$ cat src/rtl/uart_tx_fifo_if.sv
// uart_tx_fifo_if: host-side and core-side signals of the UART transmit FIFO
interface uart_tx_fifo_if #(parameter int DEPTH = 16);
    localparam int CNT_W = $clog2(DEPTH) + 1;
    logic [7:0]       wrData;
    logic             wrEn;
    logic             flush;
    logic             ovfClear;
    logic [CNT_W-1:0] lowWater;
    logic             irqEn;
    logic             full;
    logic             empty;
    logic [CNT_W-1:0] level;
    logic             overflow;
    logic             lowWaterIrq;
    logic [7:0]       txDataOut;
    logic             txDataLoadEn;
    logic             txReady;
    modport master (
        output wrData, wrEn, flush, ovfClear, lowWater, irqEn, txReady,
        input  full, empty, level, overflow, lowWaterIrq, txDataOut, txDataLoadEn
    );
    modport slave (
        input  wrData, wrEn, flush, ovfClear, lowWater, irqEn, txReady,
        output full, empty, level, overflow, lowWaterIrq, txDataOut, txDataLoadEn
    );
endinterface

$ cat src/rtl/uart_tx_fifo.sv
// uart_tx_fifo: byte FIFO draining into the UART core holding register, paced by txReady
module uart_tx_fifo #(parameter int DEPTH = 16) (
    input logic           clk,
    input logic           reset,
    uart_tx_fifo_if.slave bus
);
    localparam int CNT_W = $clog2(DEPTH) + 1;
    localparam int PTR_W = CNT_W - 1;
    typedef enum logic [1:0] {IDLE, LOAD, SETTLE} state_t;
    state_t           state;
    logic [7:0]       mem [DEPTH];
    logic [PTR_W-1:0] wrPtr, rdPtr;
    logic [CNT_W-1:0] level, levelNext;
    logic             push, pop, drop;
    assign bus.full  = level == CNT_W'(DEPTH);
    assign bus.empty = level == '0;
    assign bus.level = level;
    // flush wins over both ends: a same-cycle push is discarded silently and no pop starts
    assign push      = bus.wrEn && !bus.full && !bus.flush;
    assign drop      = bus.wrEn && bus.full && !bus.flush;
    assign pop       = state == IDLE && bus.txReady && !bus.empty && !bus.flush;
    assign levelNext = bus.flush ? '0 : level + CNT_W'(push) - CNT_W'(pop);
    always_ff @(posedge clk)
        if (push) mem[wrPtr] <= bus.wrData;
    always_ff @(posedge clk or posedge reset)
        if (reset) begin
            state            <= IDLE;
            wrPtr            <= '0;
            rdPtr            <= '0;
            level            <= '0;
            bus.overflow     <= 1'b0;
            bus.lowWaterIrq  <= 1'b0;
            bus.txDataOut    <= 8'h00;
            bus.txDataLoadEn <= 1'b0;
        end else begin
            level            <= levelNext;
            wrPtr            <= push ? wrPtr + 1'b1 : wrPtr;
            rdPtr            <= bus.flush ? wrPtr : pop ? rdPtr + 1'b1 : rdPtr;
            bus.overflow     <= drop || (bus.overflow && !bus.ovfClear);
            bus.lowWaterIrq  <= bus.irqEn && (levelNext <= bus.lowWater);
            bus.txDataOut    <= pop ? mem[rdPtr] : bus.txDataOut;
            bus.txDataLoadEn <= pop;
            case (state)
                IDLE:    state <= pop ? LOAD : IDLE;
                LOAD:    state <= SETTLE;
                default: state <= IDLE;
            endcase
        end
endmodule

$ cat src/flat_wrapper.sv
// flat-port wrapper written by rule: the top's interface ports become plain ports
module uart_tx_fifo_flat 
#(parameter int DEPTH = 16)
  (clk, reset, bus_wrData, bus_wrEn, bus_flush, bus_ovfClear, bus_lowWater, bus_irqEn, bus_txReady, bus_full, bus_empty, bus_level, bus_overflow, bus_lowWaterIrq, bus_txDataOut, bus_txDataLoadEn);
  uart_tx_fifo_if #(.DEPTH(DEPTH)) bus_i ();
  input logic clk;
  input logic reset;
  input wire logic [$bits(bus_i.wrData)-1:0] bus_wrData;
  input wire logic [$bits(bus_i.wrEn)-1:0] bus_wrEn;
  input wire logic [$bits(bus_i.flush)-1:0] bus_flush;
  input wire logic [$bits(bus_i.ovfClear)-1:0] bus_ovfClear;
  input wire logic [$bits(bus_i.lowWater)-1:0] bus_lowWater;
  input wire logic [$bits(bus_i.irqEn)-1:0] bus_irqEn;
  input wire logic [$bits(bus_i.txReady)-1:0] bus_txReady;
  output wire logic [$bits(bus_i.full)-1:0] bus_full;
  output wire logic [$bits(bus_i.empty)-1:0] bus_empty;
  output wire logic [$bits(bus_i.level)-1:0] bus_level;
  output wire logic [$bits(bus_i.overflow)-1:0] bus_overflow;
  output wire logic [$bits(bus_i.lowWaterIrq)-1:0] bus_lowWaterIrq;
  output wire logic [$bits(bus_i.txDataOut)-1:0] bus_txDataOut;
  output wire logic [$bits(bus_i.txDataLoadEn)-1:0] bus_txDataLoadEn;
  assign bus_i.wrData = bus_wrData;
  assign bus_i.wrEn = bus_wrEn;
  assign bus_i.flush = bus_flush;
  assign bus_i.ovfClear = bus_ovfClear;
  assign bus_i.lowWater = bus_lowWater;
  assign bus_i.irqEn = bus_irqEn;
  assign bus_i.txReady = bus_txReady;
  assign bus_full = bus_i.full;
  assign bus_empty = bus_i.empty;
  assign bus_level = bus_i.level;
  assign bus_overflow = bus_i.overflow;
  assign bus_lowWaterIrq = bus_i.lowWaterIrq;
  assign bus_txDataOut = bus_i.txDataOut;
  assign bus_txDataLoadEn = bus_i.txDataLoadEn;
  uart_tx_fifo #(.DEPTH(DEPTH)) u_core (.clk(clk), .reset(reset), .bus(bus_i));
endmodule
$ cat config.mk
export PLATFORM = ihp-sg13g2
export DESIGN_NAME = uart_tx_fifo_flat
export DESIGN_NICKNAME = d
export VERILOG_FILES = /design/src/rtl/uart_tx_fifo_if.sv /design/src/rtl/uart_tx_fifo.sv /design/src/flat_wrapper.sv
export SDC_FILE = /design/constraint.sdc
export NUM_CORES = 1
export LEC_CHECK = 0
export BUFFER_PORTS_ARGS = -buffer_cell sg13g2_buf_2
export CORE_ASPECT_RATIO = 2
export CORE_MARGIN = 25
export CORE_UTILIZATION = 50
export DETAILED_ROUTE_END_ITERATION = 10
export PLACE_DENSITY = 0.72
export SYNTH_ARGS = -nofsm -noshare
export SYNTH_HDL_FRONTEND = slang
export SYNTH_SLANG_ARGS = --single-unit
export TNS_END_PERCENT = 10
$ cat constraint.sdc
create_clock -name clk -period 1.21 [get_ports clk]
set_input_delay 0.3025 -clock clk [delete_from_list [all_inputs] [get_ports clk]]
set_output_delay 0.3025 -clock clk [all_outputs]
set_load 0.02 [all_outputs]
==> impl_metrics.tcl, run 1 <==
set metrics [dict create \
    status "finished with violations" \
    violations "max-fanout violations, negative setup slack" \
    cts_buffers 49 \
    wl_per_cell_um 31.0 \
    crit_type "reg -> out" \
    placed_cell_area_um2 15800 \
    dp_hpwl_um 21600 \
    crit_slowest_cell "dfrbpq_2" \
    yosysMostFrequentCell "dfrbpq_1" \
    reg2reg_to "u_core.bus.lowWaterIrq" \
    antenna_found_initial 0 \
    synth_cells 617 \
    crit_family "simple AND/OR/NAND/NOR gates" \
    skew_ps 8.98 \
    cp-start-kind "flop" \
    ys_seq_area_frac 0.547 \
    worstMarginPinSlew_ps 275 \
    synthFlopType "dfrbpq_1" \
    avgSynthCellArea_um2 22.2 \
    detail-route-antenna-nets 0 \
    initialDrtViolationCount 422 \
    crit_chain "nor2_2, nand4_1, inv_2, buf_8, buf_8" \
    n_antenna_cell 0 \
    fmax_mhz 713 \
    finalSetupViolCount 134 \
    area_delta_synth_final_pct 29.3 \
    drive_above_1_share 0.205 \
    cts_tree "built" \
    drt-total-wl_um 28800 \
    synthDistinctLibCells 36 \
    maxSlewViolCount 0 \
    via_per_inst 6.16 \
    start_util 0.512 \
    worstPathArrival_ps 1100 \
    powerDensity_nw_per_um2 1190 \
    hold_path_class "in -> reg" \
    clock_path_buffers 3 \
    synthesis.area_um2 13700 \
    required_ps 910 \
    relSlewSlack 0.890 \
    place_congestion 0.503 \
    peakVddDrop_v 0.0150 \
    track_usage 0.0815 \
    cp_num_buf_inv 3 \
    cp_common_cell "buf_8" \
    die_h_um 284 \
    io_pins 38 \
    yosys-top-cells-count "dfrbpq_1 (153), mux2_1 (150), o21ai_1 (41), nand2_1 (36), buf_1 (32)" \
    yosysWarningCount 1 \
    well_tap_count 0 \
    end_kind "primary output" \
    synth-seq-cells 153 \
    hold_depth 3 \
    io_buffers 37 \
    gr-usage-metal4 0.00815 \
    grt_pass1_vias 5696 \
    period_share 1.16 \
    use_metal2 0.235 \
    grt_max_degree 17 \
    final_area_um2 17700 \
    drc 0 \
    clk_pin_slew_ps 20 \
    hold_viol 0 \
    drv_fanout 1 \
    finalNetCount 943 \
    rsz0062_at_grt "true" \
    fin_crit_ps 1400 \
    yosys.area.top_type "dfrbpq_1" \
    rr_worst_depth 9 \
    busiest_layer "Metal2" \
    clock-root-buffer "buf_8" \
    p_total_w 0.0210 \
    die_area_um2 47500 \
    die_x_um 167 \
    cts.sinks 153 \
    use_metal3 0.0995 \
    grt_pass1_wl_um 42900 \
    firstDrtPassIters 4 \
    netlist_top_cells_area "dfrbpq_1 (55%), mux2_1 (20%), mux4_1 (5.3%)" \
    min_from "bus_lowWater[4]" \
    worst_slack_ps -192 \
    yosysTopAreaCellShare 0.547 \
    htreeDepth 5 \
    min_delay_worst_endpoint "u_core.bus.lowWaterIrq" \
    core_um2 26800 \
    drv_cap 0 \
    max_stage_delay_ps 200 \
    r2r_start "u_core.bus.level[1]" \
    insertion_delay_ps 370 \
    r2r_slack_ps -190 \
    num_rows 61 \
    nFillCells 1206 \
    routed-via-count 5714 \
    power_leakage_nw 710 \
    hold_buffers 0 \
    crit_fanout 5 \
    grt_overflow 0 \
]
[registers in the layout (all words and copies together) (netlist names)]
| name | cells |
|---|---|
| u_core.bus.txDataOut | 8 |
| u_core.rdPtr | 4 |
| u_core.bus.overflow | 1 |
| u_core.bus.level | 5 |
| u_core.state | 2 |
| u_core.mem | 128 |
| u_core.wrPtr | 4 |
| u_core.bus.lowWaterIrq | 1 |
[worst min-delay path, delay by kind of cell]
| family | cells | cell delay (ps) |
|---|---|---|
| compound gates | 1 | 50 |
| simple gates | 1 | 40 |
| buf+inv | 1 | 60 |
[through the flow]
step,utilization,hold slack [ps],TNS (ps),setup WS (ps),instances
2_1_floorplan,-,237,-3940,-58.3,744
5_1_grt,0.662,96.4,-19230,-256,928
3_5_place_dp,0.591,258,-21460,-241,859
6_report,0.662,128,-11340,-192,928
3_3_place_gp,0.591,253,-18810,-231,859
4_1_cts,0.656,112,-5990,-174,923
[timing repair]
action | CTS | global route
resized for setup | 31 | 21
pin swaps | 17 | 15
endpoints found under the setup margin | 142 | 146
setup buffers | 8 | 5
[layout by cell type, fill, tap and decap left out, types with 8 or more instances in the layout]
cell type / Yosys / routed
mux4_1: 19 / 19
dfrbpq_1: 153 / 145
o21ai_1: 41 / 41
nand2b_1: 17 / 15
nor3_1: 11 / 9
nand2_1: 36 / 29
tiehi: 1 / 128
a221oi_1: 11 / 11
nand2_2: 1 / 8
nor2_1: 13 / 13
dfrbpq_2: 0 / 8
mux2_1: 150 / 148
buf_2: 17 / 63
buf_8: 1 / 63
nand3_1: 11 / 11
inv_1: 14 / 20
and2_1: 11 / 8
buf_16: 0 / 16
buf_1: 32 / 90
[final cells by class]
type,instances,area (um^2),area share
clock inverter,7,38.1,0.00215
tie,128,929,0.0524
sequential,153,7510,0.424
multi-input combinational,386,5630,0.318
inverter,17,107,0.00604
timing repair buffer,188,2000,0.113
clock buffer,49,1500,0.0849
[cell families after synthesis]
kind of cell    count (synthesis)  share of synthesized area
compound gates                 68                     0.0512
simple gates                  142                     0.0949
xor+xnor                        7                    0.00741
mux                           169                      0.251
buf+inv                        77                     0.0477
other cells                     1                   0.000530
flops                         153                      0.547
[worst max-delay path by stage]
stage | start | cells after the start | slack, ps | endpoint
6_report | u_core.bus.level[1] | 5 | -190 | bus_full
5_1_grt | u_core.bus.level[1] | 5 | -260 | bus_full
4_1_cts | u_core.bus.level[1] | 10 | -170 | u_core.bus.lowWaterIrq
3_5_place_dp | bus_flush | 9 | -240 | u_core.mem[6][3]
3_3_place_gp | bus_flush | 9 | -230 | u_core.mem[6][7]
2_1_floorplan | u_core.state[0] | 9 | -60 | u_core.bus.lowWaterIrq
[power breakdown]
group / switching [W] / total (W) / internal [W]
clock network: 0.00176 / 0.00569 / 0.00393
registers: 0.000838 / 0.0105 / 0.00971
logic: 0.00198 / 0.00479 / 0.00281
total: 0.00458 / 0.0210 / 0.0165
[layer usage]
layer / wire [um] / share of wire / vias up
Metal5: 0 / 0 / -
Metal4: 2010 / 0.070 / 0
Metal3: 10000 / 0.35 / 239
Metal2: 16700 / 0.58 / 2651
Metal1: - / - / 2824
Note: power is estimated with default switching activity, not from simulation.
==> inputs of run 2 (changes only) <==
CORE_UTILIZATION = 55   (was 50)
PLACE_DENSITY = 0.79   (was 0.72)
==> run 2 against run 1 <==
  * The run still ends with max-fanout violations, negative setup slack unresolved
  * Die area down 7.0%
  * Count of clock-buffer cells in the layout unchanged
  * Combinational power down 0.8%
  * Non-clock buffer count up 5
  * Design area up 1.2%
  * Flip-flop and latch count unchanged
  * Clock skew down 1.3 ps
  * Power down 0.35%
  * Critical path type is now reg -> reg
  * Critical path depth up 6
  * Highest routed layer is now Metal5
  * Worst setup slack better by 15 ps
  * First-iteration DRC count down 10%
  * Maximum frequency up 1.1%
==> impl_metrics.tcl, run 2 (synthesized netlist as in run 1, its figures left out) <==
set metrics [dict create \
    cts_buffers 49 \
    hold_path_class "in -> reg" \
    routed-via-count 5830 \
    grt_pass1_wl_um 42100 \
    skew_ps 7.64 \
    final.setup.tns_ps -13450 \
    drv_fanout 1 \
    place_congestion 0.531 \
    violations "max-fanout violations, negative setup slack" \
    drv_cap 0 \
    track_usage 0.0866 \
    layout_commonest_cell "mux2_1" \
    reg_top3 "u_core.mem: 128 flops, u_core.bus.txDataOut: 8 flops, u_core.bus.level: 5 flops" \
    grt_overflow 0 \
    peakVddDrop_v 0.0120 \
    instances_no_fill 933 \
    drive_above_1_share 0.205 \
    drt-total-wl_um 28400 \
    maxSlewViolCount 0 \
    finalSetupViolCount 145 \
    detail-route-antenna-nets 0 \
    end_kind "flop" \
    rsz0062_at_grt "true" \
    nFillCells 938 \
    well_tap_count 0 \
    clock-root-buffer "buf_8" \
    powerDensity_nw_per_um2 1170 \
    clk_pin_slew_ps 30 \
    regMostFlops "u_core.mem" \
    pre_cts_slack_ps -264 \
    wl_per_cell_um 30.4 \
    required_ps 1450 \
    fmax_mhz 721 \
    layout_common_cells "mux2_1 (150), dfrbpq_1 (144), tiehi (128), buf_1 (96), buf_8 (67)" \
    num_rows 58 \
    cp-start-kind "flop" \
    clock_path_buffers 3 \
    firstDrtPassIters 5 \
    status "finished with violations" \
    fin_crit_ps 1390 \
    grt_pass1_vias 5791 \
    worstPathArrival_ps 1630 \
    cts_tree "built" \
    die_x_um 162 \
    initialDrtViolationCount 380 \
    insertion_delay_ps 370 \
    start_util 0.564 \
    drc 0 \
    htreeDepth 5 \
    hold_buffers 0 \
    io_buffers 37 \
    n_antenna_cell 0 \
    hold_viol 0 \
    dp_hpwl_um 20500 \
    power_leakage_nw 562 \
    via_per_inst 6.25 \
    core_um2 24300 \
    dp.cells 848 \
    period_share 1.15 \
    finalNetCount 948 \
    io_pins 38 \
    die_area_um2 44200 \
    relSlewSlack 0.900 \
    crit_fanout 5 \
    grt_max_degree 17 \
    cts.sinks 153 \
    die_h_um 273 \
    worstMarginPinSlew_ps 252 \
    antenna_found_initial 0 \
    largest_reg_flops 128 \
    area_delta_synth_final_pct 30.8 \
    worst_slack_ps -177 \
    crit_type "reg -> reg" \
]
run 2: changes by cell type in the layout (fill, tap and decap cells not counted), moves of 2 or more:
cell / before / now
buf_2: 63 / 55
buf_1: 90 / 96
buf_8: 63 / 67
buf_16: 16 / 19
mux2_1: 148 / 150
mux2_2: 2 / 0
nand2_1: 29 / 27
nand2_2: 8 / 10
run 2: repair_timing:
action,CTS,global route
pin swaps,14,8
resized for setup,28,35
setup buffers,20,11
endpoints found under the setup margin,138,151
gates cloned,0,0
run 2: worst paths after layout:
check / from / to / slack [ps] / cells past startpoint
worst max register to register: u_core.bus.level[3] / u_core.mem[7][4] / -180 / 11
worst min-delay path: bus_lowWater[4] / u_core.bus.lowWaterIrq / 120 / 3
max in group asynchronous: reset / u_core.bus.lowWaterIrq / 710 / 3
worst min register to register: u_core.state[1] / u_core.state[1] / 250 / 1
worst max-delay path: u_core.bus.level[3] / u_core.mem[7][4] / -180 / 11
min in group asynchronous: reset / u_core.bus.txDataOut[7] / 290 / 2
run 2: cell type report:
| cell class | instances | area [um^2] | area share |
|---|---|---|---|
| Inverter | 17 | 109 | 0.00607 |
| Clock buffer | 49 | 1500 | 0.0839 |
| Sequential cell | 153 | 7510 | 0.419 |
| Tie cell | 128 | 929 | 0.0518 |
| Clock inverter | 7 | 38.1 | 0.00212 |
| Timing Repair Buffer | 193 | 2210 | 0.123 |
| Multi-Input combinational cell | 386 | 5630 | 0.314 |
run 2: per-layer routing:
metal   routed length [um]  track usage  up-vias
Metal4                2510       0.0102        2
Metal1                   -            -     2836
Metal2               16200        0.253     2719
Metal3                9590        0.103      273
Metal5                  28            0        -
run 2: where the power goes:
group | total [W] | internal [W] | switching, W
logic | 0.00475 | 0.00282 | 0.00194
clock network | 0.00566 | 0.00393 | 0.00173
registers | 0.0105 | 0.00971 | 0.000827
run 2: through the flow:
stage / utilization / total power (W) / area, um^2 / hold WS, ps
after detailed placement: 0.650 / 0.0151 / 15800 / 255
after CTS: 0.726 / 0.0209 / 17600 / 83.5
after global placement: 0.650 / 0.0149 / 15800 / 250
after global routing: 0.738 / 0.0217 / 17900 / 101
after floorplan: - / 0.0136 / 14700 / 237
final: 0.738 / 0.0210 / 17900 / 119
run 2: worst max-delay path: stages, from the launching register on:
cell and delay [ps]:
dfrbpq_2 220, inv_2 40, nand4_1 60, inv_2 60, buf_8 80, nor2_2 100, buf_1 110, nand2_2 70
nor2_2 120, nand2b_1 130, buf_4 130, mux2_1 140
==> inputs of run 3 (changes only) <==
REMOVE_ABC_BUFFERS = 1   (was default)
==> run 3 against run 2 <==
  * The flow still finishes with violations (max-fanout violations, negative setup slack)
  * Via count increased by 0.74%
  * Maximum frequency decreased by 5.9%
  * Count of clock-buffer cells in the layout unchanged
  * Sequential share of layout area increased by 0.34 points
  * Sequential power about the same
  * Final cell count decreased by 0.54%
  * Wire length increased by 3.0%
  * Critical path type is now reg -> out
  * Critical endpoint is now bus_empty
==> impl_metrics.tcl, run 3 (synthesized netlist as in run 1, its figures left out) <==
set metrics [dict create \
    p_int_w 0.0164 \
    clk_pin_slew_ps 30 \
    power_leakage_nw 564 \
    die_h_um 273 \
    wl_per_cell_um 31.5 \
    start_util 0.564 \
    max_stage_delay_ps 200 \
    layout_commonest_cell "mux2_1" \
    via_per_inst 6.33 \
    dp_hpwl_um 21600 \
    fin_crit_ps 1470 \
    drt-total-wl_um 29200 \
    finalSetupViolCount 143 \
    drc 0 \
    cp_common_cell "buf_2" \
    core_um2 24300 \
    grt_pass1_wl_um 44300 \
    seqPwrFrac 0.503 \
    p_clk_frac 0.271 \
    crit_chain "buf_2, nor3_2, buf_1, and2_1, buf_2, buf_8" \
    end_kind "primary output" \
    crit_fanout 3 \
    fmax_mhz 679 \
    hold_buffers 0 \
    crit_type "reg -> out" \
    violations "max-fanout violations, negative setup slack" \
    rsz0062_at_grt "true" \
    instances_no_fill 928 \
    drv_cap 0 \
    period_share 1.22 \
    firstDrtPassIters 5 \
    switching_share 0.216 \
    area_delta_synth_final_pct 29.7 \
    required_ps 910 \
    crit_slowest_cell "dfrbpq_2" \
    grt_pass1_vias 5936 \
    finalNetCount 943 \
    n_antenna_cell 0 \
    reg_top3 "u_core.mem: 128 flops, u_core.bus.txDataOut: 8 flops, u_core.bus.level: 5 flops" \
    dp.cells 865 \
    worst_slack_ps -263 \
    cts.sinks 153 \
    rr_worst_depth 10 \
    hold_viol 0 \
    hold_depth 3 \
    cts_tree "built" \
    r2r_slack_ps -260 \
    p_sw_w 0.00454 \
    die_area_um2 44200 \
    clock-root-buffer "buf_8" \
    worstMarginPinSlew_ps 263 \
    insertion_delay_ps 370 \
    holdWs_ps 117 \
    well_tap_count 0 \
    worstPathArrival_ps 1170 \
    largest_reg_flops 128 \
    cts_buffers 49 \
    regMostFlops "u_core.mem" \
    antenna_found_initial 0 \
    layout_common_cells "mux2_1 (150), dfrbpq_1 (148), tiehi (128), buf_1 (79), buf_2 (58)" \
    routed-via-count 5873 \
    relSlewSlack 0.895 \
    die_x_um 162 \
    clock_path_buffers 3 \
    grt_overflow 0 \
    initialDrtViolationCount 486 \
    detail-route-antenna-nets 0 \
    num_rows 58 \
    powerDensity_nw_per_um2 1180 \
    final.setup.tns_ps -16190 \
    place_congestion 0.554 \
    io_pins 38 \
    drv_fanout 1 \
    htreeDepth 5 \
    pwr-share-comb 0.226 \
    maxSlewViolCount 0 \
    hold_path_class "in -> reg" \
    track_usage 0.0912 \
    skew_ps 8.92 \
    cp-start-kind "flop" \
    io_buffers 37 \
    drive_above_1_share 0.209 \
    nFillCells 975 \
    grt_max_degree 17 \
    peakVddDrop_v 0.0116 \
    status "finished with violations" \
]
## run 3: cell count changes in the layout (fill, tap and decap cells not counted), sizes merged
cell	change
buf	-5
## run 3: worst paths after layout
path,from,end
worst max register to register,u_core.bus.level[4],u_core.bus.lowWaterIrq
min in group asynchronous,reset,u_core.rdPtr[2]
worst min-delay path,bus_lowWater[4],u_core.bus.lowWaterIrq
worst max-delay path,u_core.bus.level[4],bus_empty
max in group asynchronous,reset,u_core.bus.lowWaterIrq
worst min register to register,u_core.bus.overflow,u_core.bus.overflow
## run 3: layer usage
| layer | track usage | wire [um] | up-vias | part of all wire |
|---|---|---|---|---|
| Metal4 | 0.0122 | 2520 | 0 | 0.086 |
| Metal1 | - | - | 2818 | - |
| Metal2 | 0.262 | 16500 | 2767 | 0.57 |
| Metal3 | 0.111 | 10200 | 288 | 0.35 |
| Metal5 | 0 | 0 | - | 0 |
## run 3: repair_timing
action,4_1_cts,5_1_grt
setup endpoints to repair,148,149
endpoints found under the hold margin,0,0
setup buffers,5,3
pin swaps,11,6
resized for setup,41,17
## run 3: final cells by class
class                      instances  area, um^2  area share
sequential                       153        7500       0.422
multi-input combinational        386        5620       0.317
timing repair buffer             188        2060       0.116
clock buffer                      49        1500      0.0846
tie                              128         929      0.0523
inverter                          17         112     0.00633
clock inverter                     7        38.1     0.00214
## run 3: stage by stage
stage | utilization | cell area [um^2] | power (W) | worst slack [ps]
after CTS | 0.727 | 17700 | 0.0209 | -251
after global placement | 0.652 | 15900 | 0.0148 | -261
final | 0.731 | 17800 | 0.0210 | -263
after floorplan | - | 14100 | 0.0135 | -624
after detailed placement | 0.652 | 15900 | 0.0151 | -301
after global routing | 0.731 | 17800 | 0.0217 | -338
## run 3: power by group through the flow
stage / sequential [W] / clock (W) / combinational (W)
floorplan: 0.0106 / 0 / 0.00292
global placement: 0.0105 / 0 / 0.00436
detailed placement: 0.0106 / 0 / 0.00449
CTS: 0.0105 / 0.00569 / 0.00465
global route: 0.0107 / 0.00594 / 0.00509
finish: 0.0106 / 0.00568 / 0.00475
## run 3: worst max-delay path: cells and delay by family (launching register included)
family,cells,cell delay (ps)
buffers and inverters,4,360
flip-flops,1,200
AND/OR/NAND/NOR,2,240
